Note: the PDK is modified. The flow below ran on IHP SG13G2 with a modified .lib file, in which the cells' delays, pin capacitances and power were randomly rescaled. The results are therefore not those of the original IHP SG13G2. The other PDK files (.lef, .gds, wire RC) are unchanged.

### src/rtl/fp_operand_pipe.sv
// fp_operand_pipe: elastic DEPTH-stage register for packed floating-point
// operand bundles (NOPS x {sign, EW-bit exponent, MW-bit mantissa}).
// Valid/ready handshake with bubble collapsing, synchronous flush and a
// registered occupancy count. Operand fields are carried as opaque bits.
module fp_operand_pipe #(
    parameter int NOPS  = 2,
    parameter int EW    = 8,
    parameter int MW    = 24,
    parameter int DEPTH = 1
) (
    input  logic                         CLK,
    input  logic                         RST_N,
    input  logic                         FLUSH,
    input  logic                         IN_VALID,
    output logic                         IN_READY,
    input  logic [NOPS-1:0]              IN_SIGN,
    input  logic [NOPS*EW-1:0]           IN_EXP,
    input  logic [NOPS*MW-1:0]           IN_MANT,
    output logic                         OUT_VALID,
    input  logic                         OUT_READY,
    output logic [NOPS-1:0]              OUT_SIGN,
    output logic [NOPS*EW-1:0]           OUT_EXP,
    output logic [NOPS*MW-1:0]           OUT_MANT,
    output logic [$clog2(DEPTH+1)-1:0]   OCC
);

    // One bundle = all signs, then all exponents, then all mantissas.
    localparam int BW = NOPS * (1 + EW + MW);
    localparam int OW = $clog2(DEPTH + 1);

    logic [DEPTH-1:0] v_q, v_d;
    logic [BW-1:0]    d_q [DEPTH];
    logic [BW-1:0]    d_d [DEPTH];
    logic [OW-1:0]    occ_q, occ_d;

    // Per-stage ready, and what each stage would load from upstream.
    logic [DEPTH-1:0] rdy;
    logic [DEPTH-1:0] up_v;
    logic [BW-1:0]    up_d [DEPTH];

    logic in_xfer;
    logic out_xfer;

    assign up_v[0] = IN_VALID;
    assign up_d[0] = {IN_SIGN, IN_EXP, IN_MANT};

    // Stage i may advance when it is empty, or any stage downstream of it
    // is empty, or the consumer takes the head bundle. Written as a
    // reduction over v_q so the chain is a pure function of state plus
    // OUT_READY (the only combinational input-to-output path).
    for (genvar gi = 0; gi < DEPTH; gi++) begin : g_rdy
        assign rdy[gi] = OUT_READY | ~(&v_q[DEPTH-1:gi]);
    end

    for (genvar gi = 1; gi < DEPTH; gi++) begin : g_up
        assign up_v[gi] = v_q[gi-1];
        assign up_d[gi] = d_q[gi-1];
    end

    assign IN_READY = rdy[0];
    assign in_xfer  = IN_VALID & rdy[0];
    assign out_xfer = v_q[DEPTH-1] & OUT_READY;

    // Next-state for stage valids and data; flush clears valids only.
    always_comb begin
        // NOTE: every always_comb output gets a full default first, so no path leaves it unassigned and no latch is inferred.
        v_d = v_q;
        d_d = d_q;
        if (FLUSH) begin
            v_d = '0;
        end else begin
            for (int i = 0; i < DEPTH; i++) begin
                if (rdy[i]) begin
                    v_d[i] = up_v[i];
                    // Data only moves with a valid bundle; bubbles leave it alone.
                    if (up_v[i]) begin
                        d_d[i] = up_d[i];
                    end
                end
            end
        end
    end

    // Occupancy tracks transfers; simultaneous in and out cancel.
    always_comb begin
        occ_d = occ_q;
        if (FLUSH) begin
            occ_d = '0;
        end else if (in_xfer && !out_xfer) begin
            occ_d = occ_q + OW'(1);
        end else if (out_xfer && !in_xfer) begin
            occ_d = occ_q - OW'(1);
        end
    end

    // State registers with asynchronous clear.
    always_ff @(posedge CLK or negedge RST_N) begin
        if (!RST_N) begin
            v_q   <= '0;
            occ_q <= '0;
            // NOTE: stage data is cleared on reset so the outputs read zero while empty; this register array is small enough to be flops, not RAM.
            for (int i = 0; i < DEPTH; i++) begin
                d_q[i] <= '0;
            end
        end else begin
            // NOTE: non-blocking assignments here so every stage samples the pre-edge value of its neighbour.
            v_q   <= v_d;
            occ_q <= occ_d;
            for (int i = 0; i < DEPTH; i++) begin
                d_q[i] <= d_d[i];
            end
        end
    end

    assign OUT_VALID                     = v_q[DEPTH-1];
    assign {OUT_SIGN, OUT_EXP, OUT_MANT} = d_q[DEPTH-1];
    assign OCC                           = occ_q;

endmodule
### config.mk
export PLATFORM = ihp-sg13g2
export DESIGN_NAME = fp_operand_pipe
export DESIGN_NICKNAME = d
export VERILOG_FILES = /design/src/rtl/fp_operand_pipe.sv
export SDC_FILE = /design/constraint.sdc
export NUM_CORES = 1
export LEC_CHECK = 0
export ABC_CLOCK_PERIOD_IN_PS = 800
export BUFFER_PORTS_ARGS = -buffer_cell sg13g2_buf_2
export CELL_PAD_IN_SITES_DETAIL_PLACEMENT = 1
export CELL_PAD_IN_SITES_GLOBAL_PLACEMENT = 1
export CORE_ASPECT_RATIO = 1.5
export CORE_MARGIN = 20
export CORE_UTILIZATION = 39
export CTS_CLUSTER_SIZE = 6
export DETAILED_ROUTE_END_ITERATION = 16
export LIB_FILES = /design/modified/sg13g2_stdcell_typ_1p20V_25C.lib
export PLACE_DENSITY_LB_ADDON = 0.3
export SLEW_MARGIN = 20
export SYNTH_ARGS = -nofsm -noshare
export SYNTH_HDL_FRONTEND = slang
export SYNTH_SLANG_ARGS = --single-unit
### constraint.sdc
create_clock -name CLK -period 0.8 [get_ports CLK]
set_clock_uncertainty 0.05 [all_clocks]
set_input_delay 0 -clock CLK [delete_from_list [all_inputs] [get_ports CLK]]
set_output_delay 0 -clock CLK [all_outputs]
set_load 0.005 [all_outputs]
### ihp-sg13g2_excerpts/config.mk
# Excerpt of ihp-sg13g2/config.mk
# A value set with ?= is a default, which the design's own settings replace.
export DONT_USE_CELLS += \
sg13g2_lgcp_1 \
sg13g2_sighold \
sg13g2_slgcp_1 \
sg13g2_dfrbp_2
export CORE_MARGIN ?= 17.5
export PLACE_DENSITY ?= 0.65
export MIN_ROUTING_LAYER    ?= Metal2
export MAX_ROUTING_LAYER    ?= Metal5
### ihp-sg13g2_excerpts/tech.lef
# Excerpt of ihp-sg13g2/lef/sg13g2_tech.lef
LAYER Metal2
  TYPE ROUTING ;
  DIRECTION VERTICAL ;
  PITCH 0.48 ;
  WIDTH 0.20 ;
END Metal2
LAYER Metal3
  TYPE ROUTING ;
  DIRECTION HORIZONTAL ;
  PITCH 0.42 ;
  WIDTH 0.20 ;
END Metal3
LAYER Metal4
  TYPE ROUTING ;
  DIRECTION VERTICAL ;
  PITCH 0.48 ;
  WIDTH 0.20 ;
END Metal4
LAYER Metal5
  TYPE ROUTING ;
  DIRECTION HORIZONTAL ;
  PITCH 0.42 ;
  WIDTH 0.20 ;
END Metal5
# Excerpt of ihp-sg13g2/lef/sg13g2_stdcell.lef
SITE CoreSite
  CLASS CORE ;
  SIZE 0.48 BY 3.78 ;
END CoreSite
### ihp-sg13g2_excerpts/setRC.tcl
# Excerpt of ihp-sg13g2/setRC.tcl
# Resistance in kohm and capacitance in pF, per um of wire. Final timing uses extracted values instead.
set_layer_rc -layer Metal2 -resistance 2.53519E-03 -capacitance 1.69121E-04
set_layer_rc -layer Metal3 -resistance 1.54329E-03 -capacitance 1.82832E-04
set_layer_rc -layer Metal4 -resistance 6.31424E-04 -capacitance 1.66454E-04
set_layer_rc -layer Metal5 -resistance 6.84051E-04 -capacitance 8.57431E-05
set_wire_rc -signal -resistance 2.07259E-03 -capacitance 1.73072E-04
set_wire_rc -clock -resistance 2.48603E-03 -capacitance 1.44812E-04
### ihp-sg13g2_excerpts/modified/cells.lib
/* modified .lib (not the original values) */
/* Excerpt of the modified library that the flow read. It holds, for a selection of cell families,
   the type with the most instances after synthesis of the first run. It also covers part of the
   worst setup path after synthesis of the first run. Delay tables are given for some arcs of that
   path, cut to the rows and columns near its slews and loads. Where several tables fit an arc's
   edges, the slowest sets its delay; tables that set no delay on this path are left out. The other
   tables are samples, cut to their first index points. Other cells, attributes and tables are
   omitted. */
/* /design/modified/sg13g2_stdcell_typ_1p20V_25C.lib (modified) */
library (sg13g2_stdcell_typ_1p20V_25C) {
  delay_model : table_lookup;
  capacitive_load_unit (1,pf);
  leakage_power_unit : "1pW";
  time_unit : "1ns";
  voltage_unit : "1V";
  nom_voltage : 1.2;
  power_lut_template (POWER_7x7ds1) {
    variable_1 : input_transition_time;
    variable_2 : total_output_net_capacitance;
  }
  lu_table_template (TIMING_DELAY_7x7ds1) {
    variable_1 : input_net_transition;
    variable_2 : total_output_net_capacitance;
  }
  power_lut_template (passive_POWER_7x1ds1) {
    variable_1 : input_transition_time;
  }
  cell (sg13g2_a21oi_1) {
    area : 9.072;
    cell_leakage_power : 143.096;
    pin (Y) {
      direction : "output";
      function : "!((A1*A2)+B1)";
      timing () {
        related_pin : "A1";
        timing_sense : negative_unate;
        timing_type : combinational;
        cell_rise (TIMING_DELAY_7x7ds1) {
          index_1 ("0.0186, 0.0966, 0.174");
          index_2 ("0.001, 0.0234");
          values ( \
            "0.0417501, 0.159046", \
            "0.0646565, 0.187934", \
            "0.0771956, 0.212222" \
          );
        }
      }
    }
    pin (A1) {
      direction : "input";
      capacitance : 0.00271253;
      rise_capacitance : 0.00268733;
      fall_capacitance : 0.00273773;
    }
    pin (A2) {
      direction : "input";
      capacitance : 0.00274454;
      rise_capacitance : 0.00278624;
      fall_capacitance : 0.00270284;
    }
    pin (B1) {
      direction : "input";
      capacitance : 0.00259046;
      rise_capacitance : 0.00265392;
      fall_capacitance : 0.00252701;
    }
  }
  cell (sg13g2_and2_2) {
    area : 10.8864;
    cell_leakage_power : 368.06;
    pin (X) {
      direction : "output";
      function : "(A*B)";
      timing () {
        related_pin : "A";
        timing_sense : positive_unate;
        timing_type : combinational;
        cell_fall (TIMING_DELAY_7x7ds1) {
          index_1 ("0.0186, 0.0966");
          index_2 ("0.001, 0.0468, 0.078");
          values ( \
            "0.0390433, 0.0749258, 0.0947173", \
            "0.0604083, 0.0968817, 0.116783" \
          );
        }
      }
    }
    pin (A) {
      direction : "input";
      capacitance : 0.0031733;
      rise_capacitance : 0.0031783;
      fall_capacitance : 0.00316829;
    }
    pin (B) {
      direction : "input";
      capacitance : 0.00319153;
      rise_capacitance : 0.00326426;
      fall_capacitance : 0.00311879;
    }
  }
  cell (sg13g2_buf_16) {
    area : 45.36;
    cell_leakage_power : 1343.83;
    pin (X) {
      direction : "output";
      function : "A";
      internal_power () {
        related_pin : "A";
        rise_power (POWER_7x7ds1) {
          index_1 ("0.0186, 0.0966");
          index_2 ("0.001, 0.3744, 0.624");
          values ( \
            "0.0542031, 0.0603191, 0.0607268", \
            "0.0533508, 0.0575958, 0.0590046" \
          );
        }
      }
    }
    pin (A) {
      direction : "input";
      capacitance : 0.0202894;
      rise_capacitance : 0.0206296;
      fall_capacitance : 0.0199492;
    }
  }
  cell (sg13g2_buf_8) {
    area : 23.5872;
    pin (X) {
      direction : "output";
      function : "A";
      timing () {
        related_pin : "A";
        timing_sense : positive_unate;
        timing_type : combinational;
        cell_fall (TIMING_DELAY_7x7ds1) {
          index_1 ("0.0186, 0.0966");
          index_2 ("0.001, 0.1872");
          values ( \
            "0.0567367, 0.115726", \
            "0.0901782, 0.150256" \
          );
        }
      }
    }
    pin (A) {
      direction : "input";
      capacitance : 0.0101933;
      rise_capacitance : 0.0103635;
      fall_capacitance : 0.010023;
    }
  }
  cell (sg13g2_dfrbpq_1) {
    area : 48.9888;
    cell_leakage_power : 959.77;
    pin (Q) {
      direction : "output";
      function : "IQ";
      timing () {
        related_pin : "CLK";
        timing_sense : non_unate;
        timing_type : rising_edge;
        cell_rise (TIMING_DELAY_7x7ds1) {
          index_1 ("0.0186, 0.0966");
          index_2 ("0.001, 0.0234, 0.039");
          values ( \
            "0.126613, 0.17946, 0.214546", \
            "0.157045, 0.210359, 0.245539" \
          );
        }
      }
    }
    pin (CLK) {
      direction : "input";
      capacitance : 0.00337901;
      rise_capacitance : 0.00362261;
      fall_capacitance : 0.00309481;
      internal_power () {
        rise_power (passive_POWER_7x1ds1) {
          index_1 ("0.0186, 0.0966");
          values ( \
            "0.010384, 0.0100209" \
          );
        }
      }
    }
    pin (D) {
      direction : "input";
      capacitance : 0.00173194;
      rise_capacitance : 0.00171963;
      fall_capacitance : 0.00174426;
    }
    pin (RESET_B) {
      direction : "input";
      capacitance : 0.00620573;
      rise_capacitance : 0.00621784;
      fall_capacitance : 0.00619562;
    }
    ff (IQ,IQN) {
      clear : "RESET_B'";
      clocked_on : "CLK";
      next_state : "D";
    }
  }
  cell (sg13g2_inv_1) {
    area : 5.4432;
    cell_leakage_power : 114.666;
    pin (Y) {
      direction : "output";
      function : "!(A)";
      timing () {
        related_pin : "A";
        timing_sense : negative_unate;
        timing_type : combinational;
        cell_rise (TIMING_DELAY_7x7ds1) {
          index_1 ("0.0186, 0.0966");
          index_2 ("0.001, 0.0234, 0.039");
          values ( \
            "0.0156292, 0.0645216, 0.0973841", \
            "0.0302734, 0.096808, 0.13098" \
          );
        }
      }
    }
    pin (A) {
      direction : "input";
      capacitance : 0.00375636;
      rise_capacitance : 0.00382415;
      fall_capacitance : 0.00368858;
    }
  }
  cell (sg13g2_mux2_1) {
    area : 18.144;
    cell_leakage_power : 305.46;
    pin (X) {
      direction : "output";
      function : "(!S*A0)+(S*A1)";
      timing () {
        related_pin : "S";
        timing_sense : negative_unate;
        timing_type : combinational;
        when : "(A0 * !A1)";
        cell_rise (TIMING_DELAY_7x7ds1) {
          index_1 ("0.0186, 0.0966, 0.174");
          index_2 ("0.001, 0.0234, 0.039");
          values ( \
            "0.0785822, 0.125667, 0.155371", \
            "0.101227, 0.148382, 0.178096", \
            "0.11531, 0.162447, 0.192107" \
          );
        }
      }
      internal_power () {
        related_pin : "S";
        rise_power (POWER_7x7ds1) {
          index_1 ("0.0186, 0.0966, 0.174");
          index_2 ("0.001, 0.0234, 0.039");
          values ( \
            "0.00571837, 0.00595814, 0.00597547", \
            "0.00566082, 0.00588844, 0.00592523", \
            "0.00564116, 0.00582418, 0.00586299" \
          );
        }
      }
    }
    pin (A0) {
      direction : "input";
      capacitance : 0.00294738;
      rise_capacitance : 0.00299239;
      fall_capacitance : 0.00290236;
    }
    pin (A1) {
      direction : "input";
      capacitance : 0.00305769;
      rise_capacitance : 0.00310251;
      fall_capacitance : 0.00301286;
    }
    pin (S) {
      direction : "input";
      capacitance : 0.00535333;
      rise_capacitance : 0.00540239;
      fall_capacitance : 0.00530427;
    }
  }
  cell (sg13g2_nand2b_2) {
    area : 14.5152;
    cell_leakage_power : 226.644;
    pin (Y) {
      direction : "output";
      function : "!(!A_N*B)";
      timing () {
        related_pin : "B";
        timing_sense : negative_unate;
        timing_type : combinational;
        cell_fall (TIMING_DELAY_7x7ds1) {
          index_1 ("0.0186, 0.0966, 0.174");
          index_2 ("0.001, 0.0468");
          values ( \
            "0.0170478, 0.0800395", \
            "0.0301, 0.105633", \
            "0.0373509, 0.127878" \
          );
        }
      }
    }
    pin (A_N) {
      direction : "input";
      capacitance : 0.00215569;
      rise_capacitance : 0.00218745;
      fall_capacitance : 0.00212393;
    }
    pin (B) {
      direction : "input";
      capacitance : 0.00550335;
      rise_capacitance : 0.00559421;
      fall_capacitance : 0.00541248;
    }
  }
  cell (sg13g2_nor2b_2) {
    area : 12.7008;
    cell_leakage_power : 446.823;
    pin (Y) {
      direction : "output";
      function : "!(A+!B_N)";
      timing () {
        related_pin : "A";
        timing_sense : negative_unate;
        timing_type : combinational;
        cell_rise (TIMING_DELAY_7x7ds1) {
          index_1 ("0.0186, 0.0966");
          index_2 ("0.001, 0.0468, 0.078");
          values ( \
            "0.0254992, 0.138542, 0.213386", \
            "0.0425834, 0.167862, 0.242822" \
          );
        }
      }
    }
    pin (A) {
      direction : "input";
      capacitance : 0.00725971;
      rise_capacitance : 0.00745981;
      fall_capacitance : 0.00705962;
    }
    pin (B_N) {
      direction : "input";
      capacitance : 0.003431;
      rise_capacitance : 0.00348803;
      fall_capacitance : 0.00337398;
    }
  }
}
The following results are with the modified .lib, not the original.
Word-level counts from Yosys, hierarchy flattened
Cells that the tools add are included.
- reductions and logical operators: 7
- mux-type cells: 5
- $add $sub $neg: 2
- bitwise operators: 5
- operators by type and width (cell ; count):
    $mux 1 ; 5
    $reduce_and 3->1 ; 1
    $reduce_bool 3->1 ; 1
    $and 1x1->1 ; 2
    $logic_and 1x1->1 ; 2
    $logic_not 1->1 ; 2
    $not 1->1 ; 2
    $reduce_bool 2->1 ; 1
    $add 1x1->1 const B ; 1
    $or 1x1->1 ; 1
    $sub 1x1->1 const B ; 1
- word-level logic and storage cells: 22
- output and inout bits: 69
- input bits: 71
- register bits: 68

Logic depth before layout (Yosys ltp)
Gate-level depths: netlist of the first run.
- depth after elaboration: 8
- gate-level depth with buffers: 6
- gate-level depth less buffers: 3

Worst setup path before layout of the first run
OpenSTA, ideal clock, no wires.
- path kind: reg-to-reg
- from: register v_q (netlist: OUT_VALID)
- to: register d_q[10] in the netlist's numbering
- slack: 114 ps
- setup time: 93 ps
- arrival time: 543 ps
- buffers on the path: 3
- stages on the path, launching flop included: 7
- cell sequence: dfrbpq_1 nand2b_2 and2_2 buf_8 buf_16 buf_16 mux2_1
- cells in the longest elaborated chain, start to end: 3
- RTL lines (item ; RTL line ; text):
    start: declaration ; 31 ; logic [DEPTH-1:0] v_q, v_d;
    start signal: assignment ; 107 ; v_q <= v_d;
    $not 1->1 ; 52 ; assign rdy[gi] = OUT_READY | ~(&v_q[DEPTH-1:gi]);
    $or 1x1->1 ; 52 ;
    named net IN_READY ; 15 ; output logic IN_READY,
    $reduce_and 3->1 (no source line) ; n/a ;
    end signal: indexed assignment ; 110 ; d_q[i] <= d_d[i];
    end: declaration ; 32 ; logic [BW-1:0] d_q [DEPTH];
The timed path passes the listed nets, and every way through them passes these cells.
A chain may end at the register's enable or synchronous reset.

Worst setup path after layout of the first run
- from: register v_q (netlist: OUT_VALID)
- to: register d_q[7] in the netlist's numbering
- cells in the longest elaborated chain, start to end: 3
- RTL lines (item ; RTL line):
    $not 1->1 ; 52
    $or 1x1->1 ; 52
    $reduce_and 3->1 (no source line) ; n/a
Every way passes these cells.

Use of the excerpt's cells after synthesis of the first run
- instances and area (library cell ; count ; area of all instances (um^2)):
    dfrbpq_1 ; 68 ; 3331.2
    mux2_1 ; 60 ; 1088.6
    buf_16 ; 5 ; 226.8
    buf_8 ; 3 ; 70.8
    a21oi_1 ; 2 ; 18.1
    nand2b_2 ; 1 ; 14.5
    nor2b_2 ; 1 ; 12.7
    and2_2 ; 1 ; 10.9
    inv_1 ; 1 ; 5.4
    other types (5) ; 10 ; 163.3
    total ; 152 ; 4942.4

Slew, load and delay along the worst setup path after synthesis of the first run
OpenSTA, ideal clock, no wires.
- path kind: reg-to-reg
- clock arrival at the launching flip-flop: 0.0000 ns
- arcs (library cell ; timing arc ; transitions ; slew at the input (ns) ; fanout ; output load (pF) ; cell delay (ns)):
    dfrbpq_1 ; CLK -> Q ; rise -> rise ; 0.0000 ; 4 ; 0.0158 ; 0.1543
    nand2b_2 ; B -> Y ; rise -> fall ; 0.0600 ; 3 ; 0.0109 ; 0.0390
    and2_2 ; A -> X ; fall -> fall ; 0.0321 ; 1 ; 0.0100 ; 0.0498
    buf_8 ; A -> X ; fall -> fall ; 0.0176 ; 3 ; 0.0400 ; 0.0687
    buf_16 ; A -> X ; fall -> fall ; 0.0273 ; 10 ; 0.1116 ; 0.0783
    buf_16 ; A -> X ; fall -> fall ; 0.0331 ; 10 ; 0.0530 ; 0.0714
    mux2_1 ; S -> X ; fall -> rise ; 0.0237 ; 1 ; 0.0017 ; 0.0816
- arrival time: 0.5430 ns
- required time: 0.6569 ns
- slack: 0.1139 ns

The following results are with the modified .lib, not the original.
==> metrics.csv, run 1 <==
stage;metric;value;unit
logic_synthesis;Ys Warns;1;
setup_path;Required @ worst endpoint;980;ps
cts;clock sinks;68;
layout;Core Util, Final;65.01;%
logic_synthesis;top cell type's share of synthesized area;67.40;%
pwr;Pleak;335.2;nW
pwr;share of total power in sequential cells;60.0;%
timing;worst slew pin tran;239.2;ps
logic_synthesis;Avg Synthesized Cell Area;32.52;um^2
logic_synthesis;cell area after synthesis;4942;um^2
logic_synthesis;area leader, netlist;dfrbpq_1;
route;Vias;2110;
setup_path;crit end category;flop;
global_route;initial antenna violation count;0;
layout;n_diodes;0;
cts;Clock Pin Slew Worst Setup and Hold Paths;30;ps
pwr;P per Cell Area;1085;nW/um^2
timing;Slew headroom;90.46;%
floorplanning;Well Taps;0;
cts;Clock Tree Buf Depth;2;
logic_synthesis;top post-synthesis cells by area;dfrbpq_1 67%, mux2_1 22%, buf_16 4.6%;
timing;Max Clk Rate;1340;MHz
timing;RSZ-0062 raised after global routing;no;
floorplanning;Die Ht;177.9;um
floorplanning;initial core utilization;40.75;%
timing;max-fanout violation count;1;
pwr;Clock power frac;26.6;%
route;vias per cell;5.197;
place;I/O Buffers;139;
outcome;failing checks;max-fanout violations;
route;Initial DRC Count;73;
place;Post-DP Area;6283;um^2
place;RD Place Congestion;0.5852;
setup_path;CP Launch Type;flop;
setup_path;WP data arrival;920;ps
pwr;sw frac;21.18;%
route;DRC viols;0;
global_route;global route overflow;0;
timing;Hold Vio Cnt, Final;0;
global_route;first-pass GRT wire length;19.96;mm
logic_synthesis;Synth Instances;152;
cts;number of CTS-inserted buffers;17;
pwr;Gate power share;13.5;%
route;Metal4 Routed Length;208;um
logic_synthesis;Yosys cell types;14;
floorplanning;die width;131.9;um
pwr;Max VDD drop;15260;uV
pwr;switching pwr;1.813;mW
run;Max Cap Viol;0;
logic_synthesis;sequential area share after synthesis;67.40;%
layout;cell area after layout;7885;um^2
setup_path;worst reg-to-reg setup slack;50;ps
route;DR WL/cell;34.27;um
timing;# setup viols final;0;
route;Final ANT Viol Nets;0;
route;drt total wl;13.92;mm
timing;max-slew violations;0;
route;drt first pass iters;4;
pwr;P_int;6.745;mW
cts;CTS root buffer;buf_4;
cts;CTS tree;built;
route;Metal2 WL;8.390;mm
global_route;GR Util All Layers;8.327;%
setup_path;Crit Path Class;flop to flop;
floorplanning;die area;23460;um^2
floorplanning;core area;12130;um^2
place;hpwl dp;9.385;mm
cts;CTS H-tree lvls;4;
outcome;outcome;finished, violations left;
logic_synthesis;Yosys reg bits;68;
setup_path;crit path max fanout;8;
min_path;worst hold-check path type;input pin to flop;
cts;postcts setup bufs;0;
route;Metal3 wire len;5.317;mm
layout;fraction of layout cells with a size suffix above 1;44.58;%
cts;Skew-Pair Late Insertion Delay;320;ps
logic_synthesis;Post-Syn Nets;223;
layout;nets;467;
floorplanning;# IOs;140;
timing;period utilization;93.29;%
global_route;vias in the first global route;2401;
timing;Final min period;746.3;ps
timing;setup TNS;0;ps
floorplanning;Site Rows;35;
layout;Area growth syn-to-layout;59.54;%
global_route;largest net degree at the start of global routing;17;
[cells in the final DEF (no fill, tap or decap)]
cell,instances
a21o_1,1
nand2b_2,1
dfrbpq_1,67
nand2b_1,1
buf_1,9
dlygate4sd3_1,70
nor2b_2,1
dfrbpq_2,1
a21oi_1,2
nand3_1,1
mux2_1,60
buf_2,140
buf_4,4
and2_2,1
inv_1,13
buf_8,27
mux2_2,6
nand3b_1,1
[registers in the layout, indices dropped and copies added, names as in the netlist]
register   flops
d_q           66
OCC            1
OUT_VALID      1
[power groups by stage]
stage | registers (mW) | logic, mW | clock network [mW]
after floorplan | 5.12 | 0.339 | 0
after detailed placement | 5.15 | 0.975 | 0
after global routing | 5.18 | 1.26 | 2.49
after CTS | 5.12 | 1.14 | 2.31
after global placement | 5.14 | 0.946 | 0
final | 5.13 | 1.15 | 2.27
[worst max-delay path: stages (launching register included)]
cell and delay, ps:
dfrbpq_2 160, nand2b_2 30, and2_2 90, buf_1 190, mux2_1 140
[stage by stage]
step / setup slack, ps / cells / hold slack, ps / power (mW)
after CTS: 40.08 / 407 / 68.43 / 8.582
after floorplan: 113.9 / 152 / -5.365 / 5.462
after detailed placement: 44.89 / 307 / 77.60 / 6.125
after global routing: 3.096 / 406 / 70.82 / 8.926
final: 53.68 / 406 / 103.8 / 8.558
after global placement: 72.79 / 307 / 70.55 / 6.090
[synth_stat cells (all sizes together)]
cell type,instances
a21o,1
a21oi,2
and2,1
buf,8
dfrbpq,68
inv,1
mux2,66
nand2b,2
nand3,1
nand3b,1
nor2b,1
[repair_timing]
item / CTS / global route
hold endpoints to repair: 78 / 0
resized for setup: 0 / 1
hold buffers: 71 / 0
setup endpoints to repair: 0 / 5
[layout make-up]
type / count / area [um^2]
fill: 683 / 4244
inverter: 1 / 5.443
clock buffer: 17 / 391.9
sequential: 68 / 3333
timing repair buffer: 233 / 2781
multi-input combinational: 75 / 1308
clock inverter: 12 / 65.32
[path summary, 6_finish.rpt]
kind / startpoint / endpoint / depth (start not counted)
worst min register to register: d_q[9] / d_q[9] / 1
worst max register to register: OUT_VALID / d_q[7] / 4
min in group asynchronous: RST_N / d_q[65] / 2
max in group asynchronous: RST_N / d_q[22] / 3
worst min-delay path: IN_MANT[29] / d_q[29] / 3
worst max-delay path: OUT_VALID / d_q[7] / 4
[per-layer routing]
layer | GRT usage, % | share of wire (%)
Metal2 | 24.06 | 60
Metal3 | 10.75 | 38
Metal4 | 0.4068 | 1.5
Metal5 | 0 | 0
[cells by family after synthesis]
group | count (synthesis) | share of synthesized area (%)
AO/OA/AOI/OAI | 3 | 0.6241
AND/OR/NAND/NOR | 6 | 1.395
buffers and inverters | 9 | 6.131
flip-flops | 68 | 67.40
multiplexers | 66 | 24.45
Note: power is estimated with default switching activity, not from simulation.
==> run 2: changes to the inputs <==
- PLACE_DENSITY_LB_ADDON: 0.3 -> 0.1
The following results are with the modified .lib, not the original.
==> run 2 against run 1 <==
Critical path depth rose by 1; highest routed layer unchanged; clock power barely moved; hold slack improved by 1.1 ps; maximum frequency fell by 1.8%; routed wire length fell by 6.5%; register-to-register slack barely moved; sequential power barely moved; total power fell by 0.90%; the run still ends with max-fanout violations unresolved.
==> metrics.csv, run 2 (synthesis results as in run 1) <==
stage;metric;value;unit;change
timing;max-slew violations;0;;unchanged
cts;clock sinks;68;;unchanged
setup_path;crit path max fanout;8;;unchanged
layout;Top reg by flops;d_q;;
global_route;GR Util All Layers;7.836;%;-0.49 points
floorplanning;die width;131.9;um;unchanged
timing;RSZ-0062 raised after global routing;yes;;
route;Initial DRC Count;84;;+15%
global_route;global route overflow;0;;unchanged
setup_path;WP data arrival;930;ps;about the same
timing;Max Clk Rate;1315;MHz;-1.8%
floorplanning;core area;12130;um^2;unchanged
route;Metal4 Routed Length;33;um;-84%
setup_path;crit-path cells;nand2b_2 -> and2_2 -> buf_4 -> buf_8 -> mux2_1;;
cts;number of CTS-inserted buffers;17;;unchanged
route;uppermost routed layer;Metal4;;
timing;Slew headroom;90.63;%;+0.17 points
outcome;failing checks;max-fanout violations;;
place;dpl cells;307;;unchanged
cts;CTS H-tree lvls;4;;unchanged
route;DR WL/cell;31.96;um;-6.8%
floorplanning;Site Rows;35;;unchanged
setup_path;Critical Path Max Stage Delay;160;ps;-30 ps
cts;postcts setup bufs;0;;unchanged
pwr;Pleak;337.5;nW;+0.67%
min_path;worst hold-check path type;input pin to flop;;
setup_path;crit path launch;OUT_VALID;;
place;Place WS;25.61;ps;-19.28 ps
run;Max Cap Viol;0;;unchanged
global_route;initial antenna violation count;0;;unchanged
layout;fraction of layout cells with a size suffix above 1;43.24;%;-1.3 points
setup_path;Buffers & Inverters on Critical Path;2;;+1
setup_path;Required @ worst endpoint;970;ps;about the same
floorplanning;# IOs;140;;unchanged
layout;most frequent cells in the layout;143 x buf_2, 71 x dlygate4sd3_1, 68 x dfrbpq_1;;
timing;max-fanout violation count;1;;unchanged
route;drt total wl;13.01;mm;-6.5%
layout;Largest register FFs;66;;unchanged
layout;n_diodes;0;;unchanged
outcome;outcome;finished, violations left;;
setup_path;crit end category;flop;;
floorplanning;Well Taps;0;;unchanged
route;Final ANT Viol Nets;0;;unchanged
route;Metal2 WL;7.896;mm;-5.9%
place;hpwl dp;9.263;mm;-1.3%
setup_path;Crit Path Class;flop to flop;;
route;vias per cell;5.133;;-1.2%
layout;Core Util, Final;64.23;%;-0.78 points
timing;Hold Vio Cnt, Final;0;;unchanged
route;Metal3 wire len;5.076;mm;-4.5%
global_route;first-pass GRT wire length;18.95;mm;-5.1%
layout;Finished Layout Cells;407;;+0.25%
route;Vias;2089;;-1.0%
setup_path;top cell family by delay on the critical path;buffers and inverters;;
global_route;vias in the first global route;2387;;-0.58%
timing;Final min period;760.3;ps;+13.98 ps
global_route;largest net degree at the start of global routing;17;;unchanged
min_path;HP Start;IN_EXP[9];;
timing;final setup margin;39.70;ps;-13.98 ps
setup_path;RR Startpoint;OUT_VALID;;
timing;setup TNS;0;ps;unchanged
timing;worst slew pin tran;235.0;ps;-4.222 ps
floorplanning;die area;23460;um^2;unchanged
layout;Area growth syn-to-layout;57.64;%;
pwr;Max VDD drop;8162;uV;-47%
setup_path;CP Launch Type;flop;;
floorplanning;Die Ht;177.9;um;unchanged
route;DRC viols;0;;unchanged
timing;period utilization;95.04;%;+1.7 points
cts;Clock Tree Buf Depth;2;;unchanged
timing;# setup viols final;0;;unchanged
route;drt first pass iters;4;;unchanged
cts;CTS root buffer;buf_4;;
layout;commonest non-fill, non-tap cell in the layout;buf_2;;
timing;worst hold slack;104.9;ps;+1.148 ps
layout;nets;468;;+0.21%
cts;Skew-Pair Late Insertion Delay;320;ps;about the same
floorplanning;initial core utilization;40.75;%;unchanged
layout;Fill cells;683;;unchanged
pwr;P per Cell Area;1089;nW/um^2;+0.30%
cts;Clock Pin Slew Worst Setup and Hold Paths;30;ps;about the same
cts;CTS tree;built;;
place;I/O Buffers;139;;unchanged
place;RD Place Congestion;0.5757;;-1.6%
setup_path;slowest stage cell, crit path;dfrbpq_1;;
run 2: cell types whose count changed in the layout (fill, tap and decap cells not counted):
cell | before | now
dfrbpq_1 | 67 | 68
dfrbpq_2 | 1 | 0
buf_1 | 9 | 13
buf_8 | 27 | 20
buf_2 | 140 | 143
dlygate4sd3_1 | 70 | 71
run 2: area by class of cell:
type                    instances  area, um^2  area share [%]
clock inverters                12       65.32          0.8384
inverters                       1       5.443         0.06986
multi-input cells              75        1308           16.79
clock buffers                  17       391.9           5.030
repair buffers                234        2689           34.51
flip-flops and latches         68        3331           42.76
run 2: stage by stage:
| step | power, mW | cell area [um^2] |
|---|---|---|
| finish | 8.481 | 7791 |
| global route | 8.837 | 7791 |
| CTS | 8.532 | 7789 |
| detailed placement | 6.094 | 6173 |
| global placement | 6.071 | 6173 |
| floorplan | 5.462 | 4942 |
run 2: repair_timing:
action,CTS,global route
hold buffers,71,0
endpoints found under the setup margin,0,28
hold endpoints to repair,70,0
resized for setup,0,1
run 2: worst paths after layout:
path                                end  depth (start not counted)  slack (ps)
worst max-delay path            d_q[48]                          5          40
worst min-delay path            d_q[57]                          3         100
worst max register to register  d_q[48]                          5          40
worst min register to register   d_q[5]                          1         190
max in group asynchronous        d_q[1]                          4         220
min in group asynchronous       d_q[30]                          2         180
run 2: where the power goes:
part	switching (mW)	internal [mW]
clock network	1.08	1.16
registers	0.201	4.92
logic	0.476	0.639
total	1.76	6.72
run 2: metal layers:
layer / vias to the layer above / track usage [%]
Metal1: 1093 / -
Metal2: 980 / 22.44
Metal3: 16 / 10.55
Metal4: 0 / 0
Metal5: - / 0
run 2: tightest hold or removal path, stage by stage:
cell and delay [ps]:
dlygate4sd3_1 310, buf_2 60, mux2_1 50
==> run 3: changes to the inputs <==
- CORE_UTILIZATION: 39 -> 40
- CTS_BUF_LIST: unset -> sg13g2_buf_4
- SLEW_MARGIN: 20 -> 0
The following results are with the modified .lib, not the original.
==> run 3 against run 2 <==
The flow still finishes with violations (max-fanout violations); die area decreased by 1.8%; largest cell class unchanged; critical endpoint is now d_q[35]; core utilization increased by 0.052 points; total power decreased by 7.5%; highest routed layer unchanged.
==> metrics.csv, run 3 (synthesis results as in run 1) <==
stage;metric;value;unit;change
route;Final ANT Viol Nets;0;;unchanged
setup_path;Critical Path Max Stage Delay;330;ps;+170 ps
floorplanning;Well Taps;0;;unchanged
route;Metal4 Routed Length;14;um;-58%
global_route;first-pass GRT wire length;20.13;mm;+6.2%
cts;CTS root buffer;buf_4;;
route;drt first pass iters;4;;unchanged
global_route;Metal4 global-route usage;0;%;unchanged
timing;Final min period;793.1;ps;+32.83 ps
floorplanning;Die Ht;176.1;um;-0.98%
layout;n_diodes;0;;unchanged
setup_path;CP Launch Type;input pin;;
cts;clock sinks;68;;unchanged
place;I/O Buffers;139;;unchanged
cts;Clock Tree Buf Depth;2;;unchanged
setup_path;most used cell, CP;buf_2;;
route;DRC viols;0;;unchanged
setup_path;Worst R2R End;OUT_VALID;;
cts;CTS tree;built;;
pwr;switching pwr;1.662;mW;-5.4%
place;Place WS;26.98;ps;+1.369 ps
setup_path;slowest stage cell, crit path;dlygate4sd3_1;;
pwr;P per Cell Area;1022;nW/um^2;-6.1%
min_path;worst hold-check path type;input pin to flop;;
floorplanning;initial core utilization;41.40;%;+0.65 points
setup_path;crit path max fanout;7;;-1
global_route;vias in the first global route;2389;;+0.084%
route;drt total wl;13.97;mm;+7.4%
timing;period utilization;99.14;%;+4.1 points
global_route;Metal2 Resource Use GR;24.20;%;+1.8 points
pwr;Max VDD drop;7793;uV;-4.5%
outcome;failing checks;max-fanout violations;;
cts;Clock Pin Slew Worst Setup and Hold Paths;40;ps;about the same
route;Initial DRC Count;83;;-1.2%
timing;Hold Vio Cnt, Final;0;;unchanged
timing;setup TNS;0;ps;unchanged
global_route;GR Util All Layers;8.497;%;+0.66 points
layout;commonest non-fill, non-tap cell in the layout;buf_2;;
global_route;global route overflow;0;;unchanged
run;Max Cap Viol;0;;unchanged
timing;worst slew pin tran;208.9;ps;-26.07 ps
setup_path;worst reg-to-reg setup slack;30;ps;about the same
place;RD Place Congestion;0.5934;;+3.1%
cts;Skew-Pair Late Insertion Delay;260;ps;-60 ps
timing;max-fanout violation count;1;;unchanged
cts;CTS H-tree lvls;4;;unchanged
pwr;Gate power share;14.5;%;+1.4 points
global_route;Top Usage Layer GRT;Metal2;;
floorplanning;die width;130.8;um;-0.88%
layout;fraction of layout cells with a size suffix above 1;44.72;%;+1.5 points
setup_path;WP depth;7;;+2
layout;Core Util, Final;64.29;%;about the same
global_route;GR Layer Usage Metal3;11.54;%;+0.99 points
timing;max-slew violations;0;;unchanged
timing;final setup margin;6.873;ps;-32.83 ps
floorplanning;core area;11940;um^2;-1.6%
pwr;Pleak;332.8;nW;-1.4%
pwr;Clock power frac;20.0;%;-6.4 points
setup_path;Reg2Reg Depth;3;;-2
pwr;P_int;6.179;mW;-8.1%
pwr;Design Power;7.841;mW;-7.5%
place;hpwl dp;9.487;mm;+2.4%
global_route;initial antenna violation count;0;;unchanged
timing;Max Clk Rate;1261;MHz;-4.1%
route;DR WL/cell;34.33;um;+7.4%
layout;most frequent cells in the layout;149 x buf_2, 71 x dlygate4sd3_1, 68 x dfrbpq_1;;
timing;RSZ-0062 raised after global routing;no;;
min_path;hold path depth;3;;unchanged
floorplanning;die area;23030;um^2;-1.8%
setup_path;top cell family by delay on the critical path;buffers and inverters;;
place;dpl cells;307;;unchanged
route;Metal3 wire len;5.430;mm;+7.0%
layout;nets;468;;unchanged
setup_path;WP data arrival;920;ps;about the same
layout;Largest register FFs;66;;unchanged
min_path;Hold EP;OCC;;
pwr;sw frac;21.19;%;+0.48 points
cts;number of CTS-inserted buffers;17;;unchanged
outcome;outcome;finished, violations left;;
pwr;share of total power in sequential cells;65.5;%;+5.1 points
layout;Finished Layout Cells;407;;unchanged
cts;postcts setup bufs;0;;unchanged
setup_path;crit end category;flop;;
layout;Area growth syn-to-layout;55.29;%;
route;vias per cell;5.155;;+0.43%
setup_path;Buffers & Inverters on Critical Path;4;;+2
setup_path;RR Startpoint;OUT_VALID;;
route;Metal2 WL;8.526;mm;+8.0%
floorplanning;Site Rows;35;;unchanged
min_path;HP Start;FLUSH;;
setup_path;crit-path cells;dlygate4sd3_1 -> buf_2 -> nor2b_2 -> and2_2 -> buf_8 -> buf_2 -> mux2_1;;
timing;Slew headroom;91.67;%;+1.0 points
route;Vias;2098;;+0.43%
setup_path;Required @ worst endpoint;920;ps;-50 ps
timing;# setup viols final;0;;unchanged
layout;Top reg by flops;d_q;;
setup_path;Crit Path Class;input pin to flop;;
floorplanning;# IOs;140;;unchanged
global_route;largest net degree at the start of global routing;17;;unchanged
==> run 3: worst max path at each step <==
stage,endpoint,start
after floorplan,d_q[10],OUT_VALID
after global routing,d_q[37],OUT_VALID
final,d_q[35],IN_VALID
after detailed placement,d_q[0],OUT_VALID
after global placement,d_q[1],OUT_VALID
after CTS,d_q[63],IN_VALID
==> run 3: routing by layer <==
| metal | share of wire, % | up-vias |
|---|---|---|
| Metal4 | 0.10 | 0 |
| Metal2 | 61 | 995 |
| Metal1 | - | 1097 |
| Metal3 | 39 | 6 |
| Metal5 | 0 | - |
==> run 3: cell type report <==
cell class,instances,area [um^2]
fillers,669,4264
flip-flops and latches,68,3331
repair buffers,234,2718
multi-input cells,75,1308
clock buffers,17,246.8
clock inverters,12,65.32
inverters,1,5.443
==> run 3: metrics by stage <==
stage | area [um^2] | hold slack (ps)
4_1_cts | 7673 | 117.7
2_1_floorplan | 4942 | -5.365
5_1_grt | 7675 | 125.6
6_report | 7675 | 148.9
3_5_place_dp | 6202 | 76.75
3_3_place_gp | 6202 | 73.65
==> run 3: what timing repair did <==
action / 4_1_cts / 5_1_grt
endpoints found under the hold margin: 75 / 0
resized for setup: 0 / 1
endpoints found under the setup margin: 0 / 8
hold buffers: 71 / 0
==> run 3: power groups by stage <==
stage                     Clock [mW]  Sequential, mW  Combinational, mW
after CTS                       1.60            5.12               1.12
after floorplan                    0            5.12              0.339
after global placement             0            5.15              0.928
final                           1.57            5.13               1.14
after global routing            1.76            5.18               1.24
after detailed placement           0            5.16              0.951
==> run 3: worst register-to-register path, stage by stage, from the launching register on <==
cell and delay, ps:
dfrbpq_1 180, nand2b_2 40, a21oi_1 60, dlygate4sd3_1 330
